## src/rtl/uart_pkg.sv

```systemverilog
// Shared types and constants for the UART peripheral: FSM encodings,
// register addresses and the CONTROL / STATUS bit positions.
package uart_pkg;

    typedef enum logic [1:0] {
        TX_IDLE  = 2'd0,
        TX_START = 2'd1,
        TX_DATA  = 2'd2,
        TX_STOP  = 2'd3
    } tx_state_t;

    typedef enum logic [1:0] {
        RX_IDLE  = 2'd0,
        RX_START = 2'd1,
        RX_DATA  = 2'd2,
        RX_STOP  = 2'd3
    } rx_state_t;

    localparam logic [2:0] ADDR_CONTROL  = 3'd0;
    localparam logic [2:0] ADDR_RX_DATA  = 3'd1;
    localparam logic [2:0] ADDR_TX_DATA  = 3'd2;
    localparam logic [2:0] ADDR_STATUS   = 3'd3;
    localparam logic [2:0] ADDR_DIV_LO   = 3'd4;
    localparam logic [2:0] ADDR_DIV_HI   = 3'd5;
    localparam logic [2:0] ADDR_RX_COUNT = 3'd6;
    localparam logic [2:0] ADDR_TX_COUNT = 3'd7;

    localparam int CTL_RX_IRQ_EN = 0;
    localparam int CTL_TX_IRQ_EN = 1;
    localparam int CTL_LOOPBACK  = 2;
    localparam int CTL_RX_FLUSH  = 3;
    localparam int CTL_TX_FLUSH  = 4;

    localparam int ST_RX_AVAIL    = 0;
    localparam int ST_RX_FULL     = 1;
    localparam int ST_TX_FULL     = 2;
    localparam int ST_TX_IDLE     = 3;
    localparam int ST_RX_OVERRUN  = 4;
    localparam int ST_FRAME_ERR   = 5;
    localparam int ST_TX_OVERFLOW = 6;

endpackage

```

## src/rtl/sync_fifo.sv

```systemverilog
// Single-clock FIFO with first-word fall-through head, occupancy count and
// flush. Pushes into a full FIFO and pops from an empty one are dropped.
module sync_fifo #(
    parameter int WIDTH = 8,
    parameter int DEPTH = 16,
    localparam int AW = $clog2(DEPTH)
) (
    input  logic             clock,
    input  logic             reset,
    input  logic             push,
    input  logic             pop,
    input  logic             flush,
    input  logic [WIDTH-1:0] push_data,
    output logic [WIDTH-1:0] head_data,
    output logic [AW:0]      count,
    output logic             full,
    output logic             empty
);
    localparam logic [AW:0] FULL_COUNT = (AW + 1)'(DEPTH);

    logic [WIDTH-1:0] mem [DEPTH];
    logic [AW-1:0]    wr_ptr;
    logic [AW-1:0]    rd_ptr;
    logic             push_ok;
    logic             pop_ok;

    assign full      = (count == FULL_COUNT);
    assign empty     = (count == '0);
    assign push_ok   = push & ~full;
    assign pop_ok    = pop & ~empty;
    assign head_data = empty ? '0 : mem[rd_ptr];

    // Pointer and occupancy bookkeeping; flush discards everything.
    always_ff @(posedge clock or posedge reset) begin
        if (reset) begin
            wr_ptr <= '0;
            rd_ptr <= '0;
            count  <= '0;
        end else if (flush) begin
            wr_ptr <= '0;
            rd_ptr <= '0;
            count  <= '0;
        end else begin
            if (push_ok) wr_ptr <= wr_ptr + 1'b1;
            if (pop_ok)  rd_ptr <= rd_ptr + 1'b1;
            case ({push_ok, pop_ok})
                2'b10:   count <= count + 1'b1;
                2'b01:   count <= count - 1'b1;
                default: count <= count;
            endcase
        end
    end

    // Storage array, written only on an accepted push.
    always_ff @(posedge clock) begin
        if (push_ok) mem[wr_ptr] <= push_data;
    end

endmodule

```

## src/rtl/uart_fifo_component.sv

```systemverilog
// Memory-mapped UART: register file, baud-timed Tx/Rx shifters, sticky
// error flags, loopback and a registered, maskable level interrupt.
module uart_fifo_component
    import uart_pkg::*;
#(
    parameter int                   DATA_WIDTH   = 8,
    parameter int                   FIFO_DEPTH   = 16,
    parameter int                   DIV_WIDTH    = 16,
    parameter logic [DIV_WIDTH-1:0] DEFAULT_DIV  = 104,
    parameter logic [2:0]           COMPONENT_ID = 3'b000
) (
    input  logic                  clock,
    input  logic                  reset,
    input  logic                  cs,
    input  logic                  rd,
    input  logic                  wr,
    input  logic [2:0]            addr,
    input  logic [DATA_WIDTH-1:0] in_data,
    output logic [DATA_WIDTH-1:0] out_data,
    input  logic                  rx_in,
    output logic                  tx_out,
    output logic                  irq,
    output logic [2:0]            irq_id
);
    localparam int CW = $clog2(FIFO_DEPTH) + 1;

    logic wr_act, rd_act, wr_q, rd_q, wr_stb, rd_end;
    logic [2:0] rd_addr;
    logic [2:0] ctrl;
    logic [DIV_WIDTH-1:0] div_reg, div_eff;
    logic tx_push, tx_flush, rx_flush, rx_pop, st_clr;
    logic rx_ovr, rx_ferr, tx_ovf;
    logic [DATA_WIDTH-1:0] status, rd_mux;

    logic [DATA_WIDTH-1:0] tx_head, rx_head;
    logic [CW-1:0] tx_count, rx_count;
    logic tx_full, tx_empty, rx_full, rx_empty;

    tx_state_t tx_state, tx_state_nxt;
    logic [DIV_WIDTH-1:0] tx_cnt, tx_div;
    logic [2:0] tx_bit;
    logic [DATA_WIDTH-1:0] tx_shift;
    logic tx_pop, tx_tc, tx_idle_st;

    rx_state_t rx_state, rx_state_nxt;
    logic [DIV_WIDTH-1:0] rx_cnt, rx_div;
    logic [2:0] rx_bit;
    logic [DATA_WIDTH-1:0] rx_shift, rx_push_data;
    logic rx_s1, rx_s2, line, line_q, fall, rx_tc, stop_done, rx_push;

    assign irq_id  = COMPONENT_ID;
    assign wr_act  = ~cs & ~wr;
    assign rd_act  = ~cs & ~rd;
    assign wr_stb  = wr_act & ~wr_q;
    assign rd_end  = rd_q & ~rd_act;
    assign div_eff = (div_reg < DIV_WIDTH'(4)) ? DIV_WIDTH'(4) : div_reg;

    assign tx_push  = wr_stb & (addr == ADDR_TX_DATA);
    assign tx_flush = wr_stb & (addr == ADDR_CONTROL) & in_data[CTL_TX_FLUSH];
    assign rx_flush = wr_stb & (addr == ADDR_CONTROL) & in_data[CTL_RX_FLUSH];
    assign rx_pop   = rd_end & (rd_addr == ADDR_RX_DATA);
    assign st_clr   = rd_end & (rd_addr == ADDR_STATUS);

    // Track access strobes so writes act on entry and reads act on exit.
    always_ff @(posedge clock or posedge reset) begin
        if (reset) begin
            wr_q    <= 1'b0;
            rd_q    <= 1'b0;
            rd_addr <= '0;
        end else begin
            wr_q <= wr_act;
            rd_q <= rd_act;
            if (rd_act) rd_addr <= addr;
        end
    end

    // Writable configuration: enables, loopback and baud divisor.
    always_ff @(posedge clock or posedge reset) begin
        if (reset) begin
            ctrl    <= '0;
            div_reg <= DEFAULT_DIV;
        end else if (wr_stb) begin
            case (addr)
                ADDR_CONTROL: ctrl <= in_data[2:0];
                ADDR_DIV_LO:  div_reg[7:0] <= in_data;
                ADDR_DIV_HI:  div_reg[DIV_WIDTH-1:8] <= in_data[DIV_WIDTH-9:0];
                default:      ctrl <= ctrl;
            endcase
        end
    end

    sync_fifo #(.WIDTH(DATA_WIDTH), .DEPTH(FIFO_DEPTH)) u_tx_fifo (
        .clock(clock), .reset(reset), .push(tx_push), .pop(tx_pop),
        .flush(tx_flush), .push_data(in_data), .head_data(tx_head),
        .count(tx_count), .full(tx_full), .empty(tx_empty)
    );

    sync_fifo #(.WIDTH(DATA_WIDTH), .DEPTH(FIFO_DEPTH)) u_rx_fifo (
        .clock(clock), .reset(reset), .push(rx_push), .pop(rx_pop),
        .flush(rx_flush), .push_data(rx_push_data), .head_data(rx_head),
        .count(rx_count), .full(rx_full), .empty(rx_empty)
    );

    assign tx_tc      = (tx_cnt == '0);
    assign tx_idle_st = tx_empty & (tx_state == TX_IDLE);

    // Tx sequencing; a queued byte follows a stop bit with no idle gap.
    always_comb begin
        tx_state_nxt = tx_state;
        tx_pop       = 1'b0;
        case (tx_state)
            TX_IDLE: begin
                if (!tx_empty) begin
                    tx_pop       = 1'b1;
                    tx_state_nxt = TX_START;
                end
            end
            TX_START: if (tx_tc) tx_state_nxt = TX_DATA;
            TX_DATA:  if (tx_tc && tx_bit == 3'd7) tx_state_nxt = TX_STOP;
            TX_STOP: begin
                if (tx_tc) begin
                    if (!tx_empty) begin
                        tx_pop       = 1'b1;
                        tx_state_nxt = TX_START;
                    end else begin
                        tx_state_nxt = TX_IDLE;
                    end
                end
            end
            default: tx_state_nxt = TX_IDLE;
        endcase
    end

    // Tx state register, bit-period down-counter and shift register.
    always_ff @(posedge clock or posedge reset) begin
        if (reset) begin
            tx_state <= TX_IDLE;
            tx_cnt   <= '0;
            tx_div   <= '0;
            tx_bit   <= '0;
            tx_shift <= '0;
        end else begin
            tx_state <= tx_state_nxt;
            if (tx_pop) begin
                tx_shift <= tx_head;
                tx_div   <= div_eff;
                tx_cnt   <= div_eff - 1'b1;
                tx_bit   <= '0;
            end else if (tx_state != TX_IDLE) begin
                if (tx_tc) begin
                    tx_cnt <= tx_div - 1'b1;
                    if (tx_state == TX_DATA) begin
                        tx_shift <= {1'b0, tx_shift[DATA_WIDTH-1:1]};
                        tx_bit   <= tx_bit + 1'b1;
                    end
                end else begin
                    tx_cnt <= tx_cnt - 1'b1;
                end
            end
        end
    end

    // Registered line driver keeps tx_out glitch-free.
    always_ff @(posedge clock or posedge reset) begin
        if (reset) begin
            tx_out <= 1'b1;
        end else begin
            case (tx_state)
                TX_START: tx_out <= 1'b0;
                TX_DATA:  tx_out <= tx_shift[0];
                default:  tx_out <= 1'b1;
            endcase
        end
    end

    // Two-flop synchroniser on the pin plus previous-line for edge detect.
    always_ff @(posedge clock or posedge reset) begin
        if (reset) begin
            rx_s1  <= 1'b1;
            rx_s2  <= 1'b1;
            line_q <= 1'b1;
        end else begin
            rx_s1  <= rx_in;
            rx_s2  <= rx_s1;
            line_q <= line;
        end
    end

    assign line  = ctrl[CTL_LOOPBACK] ? tx_out : rx_s2;
    assign fall  = line_q & ~line;
    assign rx_tc = (rx_cnt == '0);

    // Rx sequencing; a start bit that is high at mid-bit is rejected.
    always_comb begin
        rx_state_nxt = rx_state;
        stop_done    = 1'b0;
        case (rx_state)
            RX_IDLE:  if (fall) rx_state_nxt = RX_START;
            RX_START: if (rx_tc) rx_state_nxt = line ? RX_IDLE : RX_DATA;
            RX_DATA:  if (rx_tc && rx_bit == 3'd7) rx_state_nxt = RX_STOP;
            RX_STOP: begin
                if (rx_tc) begin
                    stop_done    = 1'b1;
                    rx_state_nxt = RX_IDLE;
                end
            end
            default: rx_state_nxt = RX_IDLE;
        endcase
    end

    // Rx state register, sample counter, shifter and staged FIFO push.
    always_ff @(posedge clock or posedge reset) begin
        if (reset) begin
            rx_state     <= RX_IDLE;
            rx_cnt       <= '0;
            rx_div       <= '0;
            rx_bit       <= '0;
            rx_shift     <= '0;
            rx_push      <= 1'b0;
            rx_push_data <= '0;
        end else begin
            rx_state     <= rx_state_nxt;
            rx_push      <= stop_done & line & ~rx_full;
            rx_push_data <= rx_shift;
            if (rx_state == RX_IDLE) begin
                if (fall) begin
                    rx_div <= div_eff;
                    rx_cnt <= (div_eff >> 1) - 1'b1;
                    rx_bit <= '0;
                end
            end else if (rx_tc) begin
                rx_cnt <= rx_div - 1'b1;
                if (rx_state == RX_DATA) begin
                    rx_shift <= {line, rx_shift[DATA_WIDTH-1:1]};
                    rx_bit   <= rx_bit + 1'b1;
                end
            end else begin
                rx_cnt <= rx_cnt - 1'b1;
            end
        end
    end

    // Sticky error flags; a new event beats a same-cycle clear-on-read.
    always_ff @(posedge clock or posedge reset) begin
        if (reset) begin
            rx_ovr  <= 1'b0;
            rx_ferr <= 1'b0;
            tx_ovf  <= 1'b0;
        end else begin
            rx_ovr  <= (stop_done & line & rx_full) | (rx_ovr & ~st_clr);
            rx_ferr <= (stop_done & ~line) | (rx_ferr & ~st_clr);
            tx_ovf  <= (tx_push & tx_full) | (tx_ovf & ~st_clr);
        end
    end

    // Assemble STATUS and the read-data multiplexer.
    always_comb begin
        status                 = '0;
        status[ST_RX_AVAIL]    = ~rx_empty;
        status[ST_RX_FULL]     = rx_full;
        status[ST_TX_FULL]     = tx_full;
        status[ST_TX_IDLE]     = tx_idle_st;
        status[ST_RX_OVERRUN]  = rx_ovr;
        status[ST_FRAME_ERR]   = rx_ferr;
        status[ST_TX_OVERFLOW] = tx_ovf;
        rd_mux = '0;
        case (addr)
            ADDR_CONTROL:  rd_mux[2:0] = ctrl;
            ADDR_RX_DATA:  rd_mux = rx_head;
            ADDR_STATUS:   rd_mux = status;
            ADDR_DIV_LO:   rd_mux = div_reg[7:0];
            ADDR_DIV_HI:   rd_mux = DATA_WIDTH'(div_reg >> 8);
            ADDR_RX_COUNT: rd_mux = DATA_WIDTH'(rx_count);
            ADDR_TX_COUNT: rd_mux = DATA_WIDTH'(tx_count);
            default:       rd_mux = '0;
        endcase
    end

    // Registered read data and interrupt output.
    always_ff @(posedge clock or posedge reset) begin
        if (reset) begin
            out_data <= '0;
            irq      <= 1'b0;
        end else begin
            out_data <= rd_mux;
            irq      <= (ctrl[CTL_RX_IRQ_EN] & (~rx_empty | rx_ovr | rx_ferr))
                      | (ctrl[CTL_TX_IRQ_EN] & tx_idle_st);
        end
    end

endmodule
```

## config.mk

```make
export PLATFORM = asap7
export DESIGN_NAME = uart_fifo_component
export DESIGN_NICKNAME = d
export VERILOG_FILES = /design/src/rtl/uart_pkg.sv /design/src/rtl/sync_fifo.sv /design/src/rtl/uart_fifo_component.sv
export SDC_FILE = /design/constraint.sdc
export NUM_CORES = 1
export LEC_CHECK = 0
export BUFFER_PORTS_ARGS = -buffer_cell BUFx3_ASAP7_75t_R
export CORE_ASPECT_RATIO = 1.1
export CORE_MARGIN = 1
export CORE_UTILIZATION = 50
export CORNER = WC
export CTS_CLUSTER_SIZE = 25
export DETAILED_ROUTE_END_ITERATION = 10
export GPL_TIMING_DRIVEN = 0
export PLACE_DENSITY = 0.68
export SYNTH_ARGS = -nofsm -noshare
export SYNTH_HDL_FRONTEND = slang
export SYNTH_SLANG_ARGS = --single-unit
```

## constraint.sdc

```tcl
# times in ps, capacitances in fF
create_clock -name clock -period 1190 [get_ports clock]
set_input_delay 119 -clock clock [delete_from_list [all_inputs] [get_ports clock]]
set_output_delay 119 -clock clock [all_outputs]
set_load 1 [all_outputs]
```

==> impl_results.md <==
* Finished Cell Area at ~340 um2
* Post-DP Area at 329.8 um2
* Fin. max-slew vios at 0
* Post-DP HPWL at between 5 and 6 mm
* Synth Area per Inst at roughly 0.13 um2
* Outcome: finished clean
* Die Width at 25.89 um
* # IOs at 30
* Area share of fa/ha/maj cells after synthesis at less than 1%
* Clk sinks at around 420
* Fmax at between 1000 and 1500 MHz
* Via count at 22140
* Vias/cell at ~7.9
* Hold_ws at between 7 and 8 ps
* Power per cell area at around 2800 mW/mm2
* H-tree Lvls at 1
* Post-synthesis simple-gate area fraction at 22.80%
* Largest net degree at the start of global routing at 39
* GRT Overall Usage at 11.64%
* Starting Density at around half
* Fin nets at approximately 2600
* Routed Antenna Nets at 0
* Worst hold path class: in -> reg
* Dpl ws at about 320 ps
* Sequential-to-total area share from yosys stat at between 40 and 50%
* Die height at between 20 and 30 um
* Worst EP required at 1299 ps
* Largest family of logic cells by synthesized area: compound AO/OA/AOI/OAI gates
* CTS Buf Count at 24
* Synth unique cells at 43
* Xor and xnor fraction of the mapped netlist area at 1.839%
* Non-Filler Instances at about 2800
* Worst Tran Pin Value at about 180 ps
* Mean routed wirelength per cell at 2.588 um
* Clk buf depth at 3
* Hold Crit Depth at 2
* Type of the worst setup path: reg -> reg
* CP max FO at 10
* Total power at ~950 uW
* Detailed Route Iter0 Violations at 540
* YS warnings at 1
* Share of cells above drive strength 1 at a little under a third
* CP Cell Sequence: AND5x1 > OR5x1 > OAI21x1 > BUFx3 > BUFx2 > BUFx2 > NAND2x1 > FAx1 > INVx1 > FAx1 > INVx1 > AND3x1 > AO21x1 > XNOR2x2 > AND2x2
* RSZ-0062 raised after global routing: no
* RR Startpoint: u_tx_fifo.count[2]
* Worst R2R Path Depth at 15
* Worst setup margin at 320.8 ps
* Total wire length at around 7.2 mm
* Final hold violation count at 0
* Worst hold endpoint: rd_q
* RePlAce Congestion at 0.6054
* Die footprint at 732.4 um2
* Reg2reg end: u_tx_fifo.count[3]
* WL M2 at roughly 2.7 mm
* Routed M3 length at 3.706 mm
* Peak VDD IR at 0.001287 V
* Post-synthesis compound-gate area fraction at between 20% and 30%
* Total gr overflow at 0
* Largest regs: u_rx_fifo.mem: 128 flops, u_tx_fifo.mem: 128 flops
* Max_cap viols at 0
* TritonCTS clock tree: done
* M4 WL post-DR at a little under 600 um
* Hold Path Origin: rd
* DRC at 0
* Core ar. at about 630 um2
* Fill count at around 3200
* Initial DRT Pass Iterations at 4
* Final period util at between 70 and 80%
* Worst EP arrival at 979 ps
* Clk Latency, worst-skew pair at between 100 and 150 ps
* Setup crit end kind: flop
* Setup bufs post-CTS at 0
* Startpoint Class: flop
* Root Driver: BUFx8
* Number of setup violations in the final report at 0
* CP startpoint: u_tx_fifo.count[2]
* Slowest-stage cell, CP: DFFASRHQNx1
* Leak at a little over 4 uW
* Clk slew on worst S/H paths at 25 ps
* IO Port Bufs at 18
* First-pass GRT wire length at 10.98 mm
* Min Clock Period, post-route at around 870 ps
* Internal reg-to-reg setup slack at between 300 and 400 ps
* Area delta synth->final at 8.701%
* Netlist Area Pre-Place at between 300 and 400 um2
* Slew HR at 43.62%
* Synth Register Bits at approximately 420
* Cells after synthesis at roughly 2400
* Dpl cells at about 2700
* Clk_skew at between 10 and 15 ps
* Antenna diodes at 0
* Largest stage delay, worst path at roughly 140 ps
* Vias in the first global route at about 20000
* Rows at a little under 100
[power breakdown]
part	switching, uW	internal (uW)	total, uW
combinational	150	146	299
sequential	33.0	360	394
clock	119	143	262
[synth_stat cells, drive strengths merged]
library cell | instances | area (um2)
OR5 | 6 | 0.6998
DFFASRHQN | 165 | 62.55
TIEHI | 1 | 0.04374
AOI22 | 3 | 0.4374
NAND3 | 4 | 0.6415
TIELO | 1 | 0.04374
OA31 | 1 | 0.2187
XNOR2 | 33 | 5.293
AND4 | 25 | 2.566
AO21 | 145 | 12.73
NAND2 | 333 | 29.19
AO222 | 3 | 0.5249
AOI211 | 2 | 0.3499
AO32 | 2 | 0.2333
OR4 | 17 | 1.735
OR3 | 75 | 6.561
AND2 | 92 | 8.048
NOR2 | 48 | 4.199
OAI22 | 7 | 1.021
AO22 | 2 | 0.2770
BUF | 176 | 13.57
AO221 | 12 | 1.750
OA22 | 2 | 0.2916
AND5 | 13 | 1.516
OA211 | 122 | 14.23
OAI21 | 32 | 3.732
INV | 217 | 9.492
FA | 4 | 0.8165
OR2 | 43 | 3.762
DFFHQN | 256 | 74.65
XOR2 | 3 | 0.4811
AND3 | 145 | 12.68
AOI21 | 130 | 15.16
OA21 | 237 | 24.19
OA222 | 1 | 0.1750
OA33 | 1 | 0.1458
[metal layers]
layer  GRT usage (%)  up-vias  part of all wire [%]
M6                 0        0                     0
M5             2.255        0                   2.5
M4             1.748      112                   8.2
M2             27.64    12610                    38
M3             24.85     1207                    51
M7                 0        -                     0
M1                 -     8207                     -
[cell usage in the layout (no fill, tap or decap), drive strengths merged, types with 6 or more instances in the layout]
cell type,Yosys,final
NAND2,333,333
DFFHQN,256,256
BUF,176,238
OA21,237,237
INV,217,223
DFFASRHQN,165,165
TIEHI,1,165
AND3,145,145
AO21,145,145
AOI21,130,130
OA211,122,122
AND2,92,92
OR3,75,75
NOR2,48,48
OR2,43,43
XNOR2,33,33
OAI21,32,32
AND4,25,25
OR4,17,17
AND5,13,13
AO221,12,12
OAI22,7,7
OR5,6,6
[metrics by stage]
stage	TNS, ps	util [%]
after global placement	-1729	52.55
after CTS	0	54.58
after detailed placement	0	52.76
after global routing	0	54.60
final	0	54.60
after floorplan	0	-
[worst max-delay path, delay by kind of cell, from the launching register on]
family | cells | cell delay (ps)
XOR/XNOR | 1 | 43
AO/OA/AOI/OAI | 2 | 65
flip-flops | 1 | 138
adder cells (fa/ha/maj) | 2 | 89
AND/OR/NAND/NOR | 5 | 264
buffers and inverters | 5 | 238
[area by class of cell]
cell class              instances  area, um2  area share, %
well taps                     194      5.657          1.657
clock buffers                  36      10.06          2.947
multi-input cells            1543      153.7          45.02
inverters                     217      9.535          2.794
repair buffers                 26      3.149         0.9226
plain buffers                 176      13.57          3.977
clock inverters                 8      1.152         0.3374
flip-flops and latches        421      137.2          40.19
tie cells                     168      7.348          2.153
[cells by family after synthesis]
family,count (synthesis)
other cells,2
compound gates,702
buf+inv,393
fa+ha+maj,4
xor+xnor,36
flops,421
simple gates,801
[how the worst max path moves through the flow]
stage,endpoint
floorplan,div_reg[3]
finish,u_tx_fifo.count[3]
global route,u_tx_fifo.count[3]
global placement,rx_s1
CTS,u_tx_fifo.count[3]
detailed placement,u_tx_fifo.count[3]
[repair_timing]
action                    4_1_cts  5_1_grt
hold buffers                    2        2
resized for setup               0        0
hold endpoints to repair       26        2
Power figures use the tool's default switching activity.
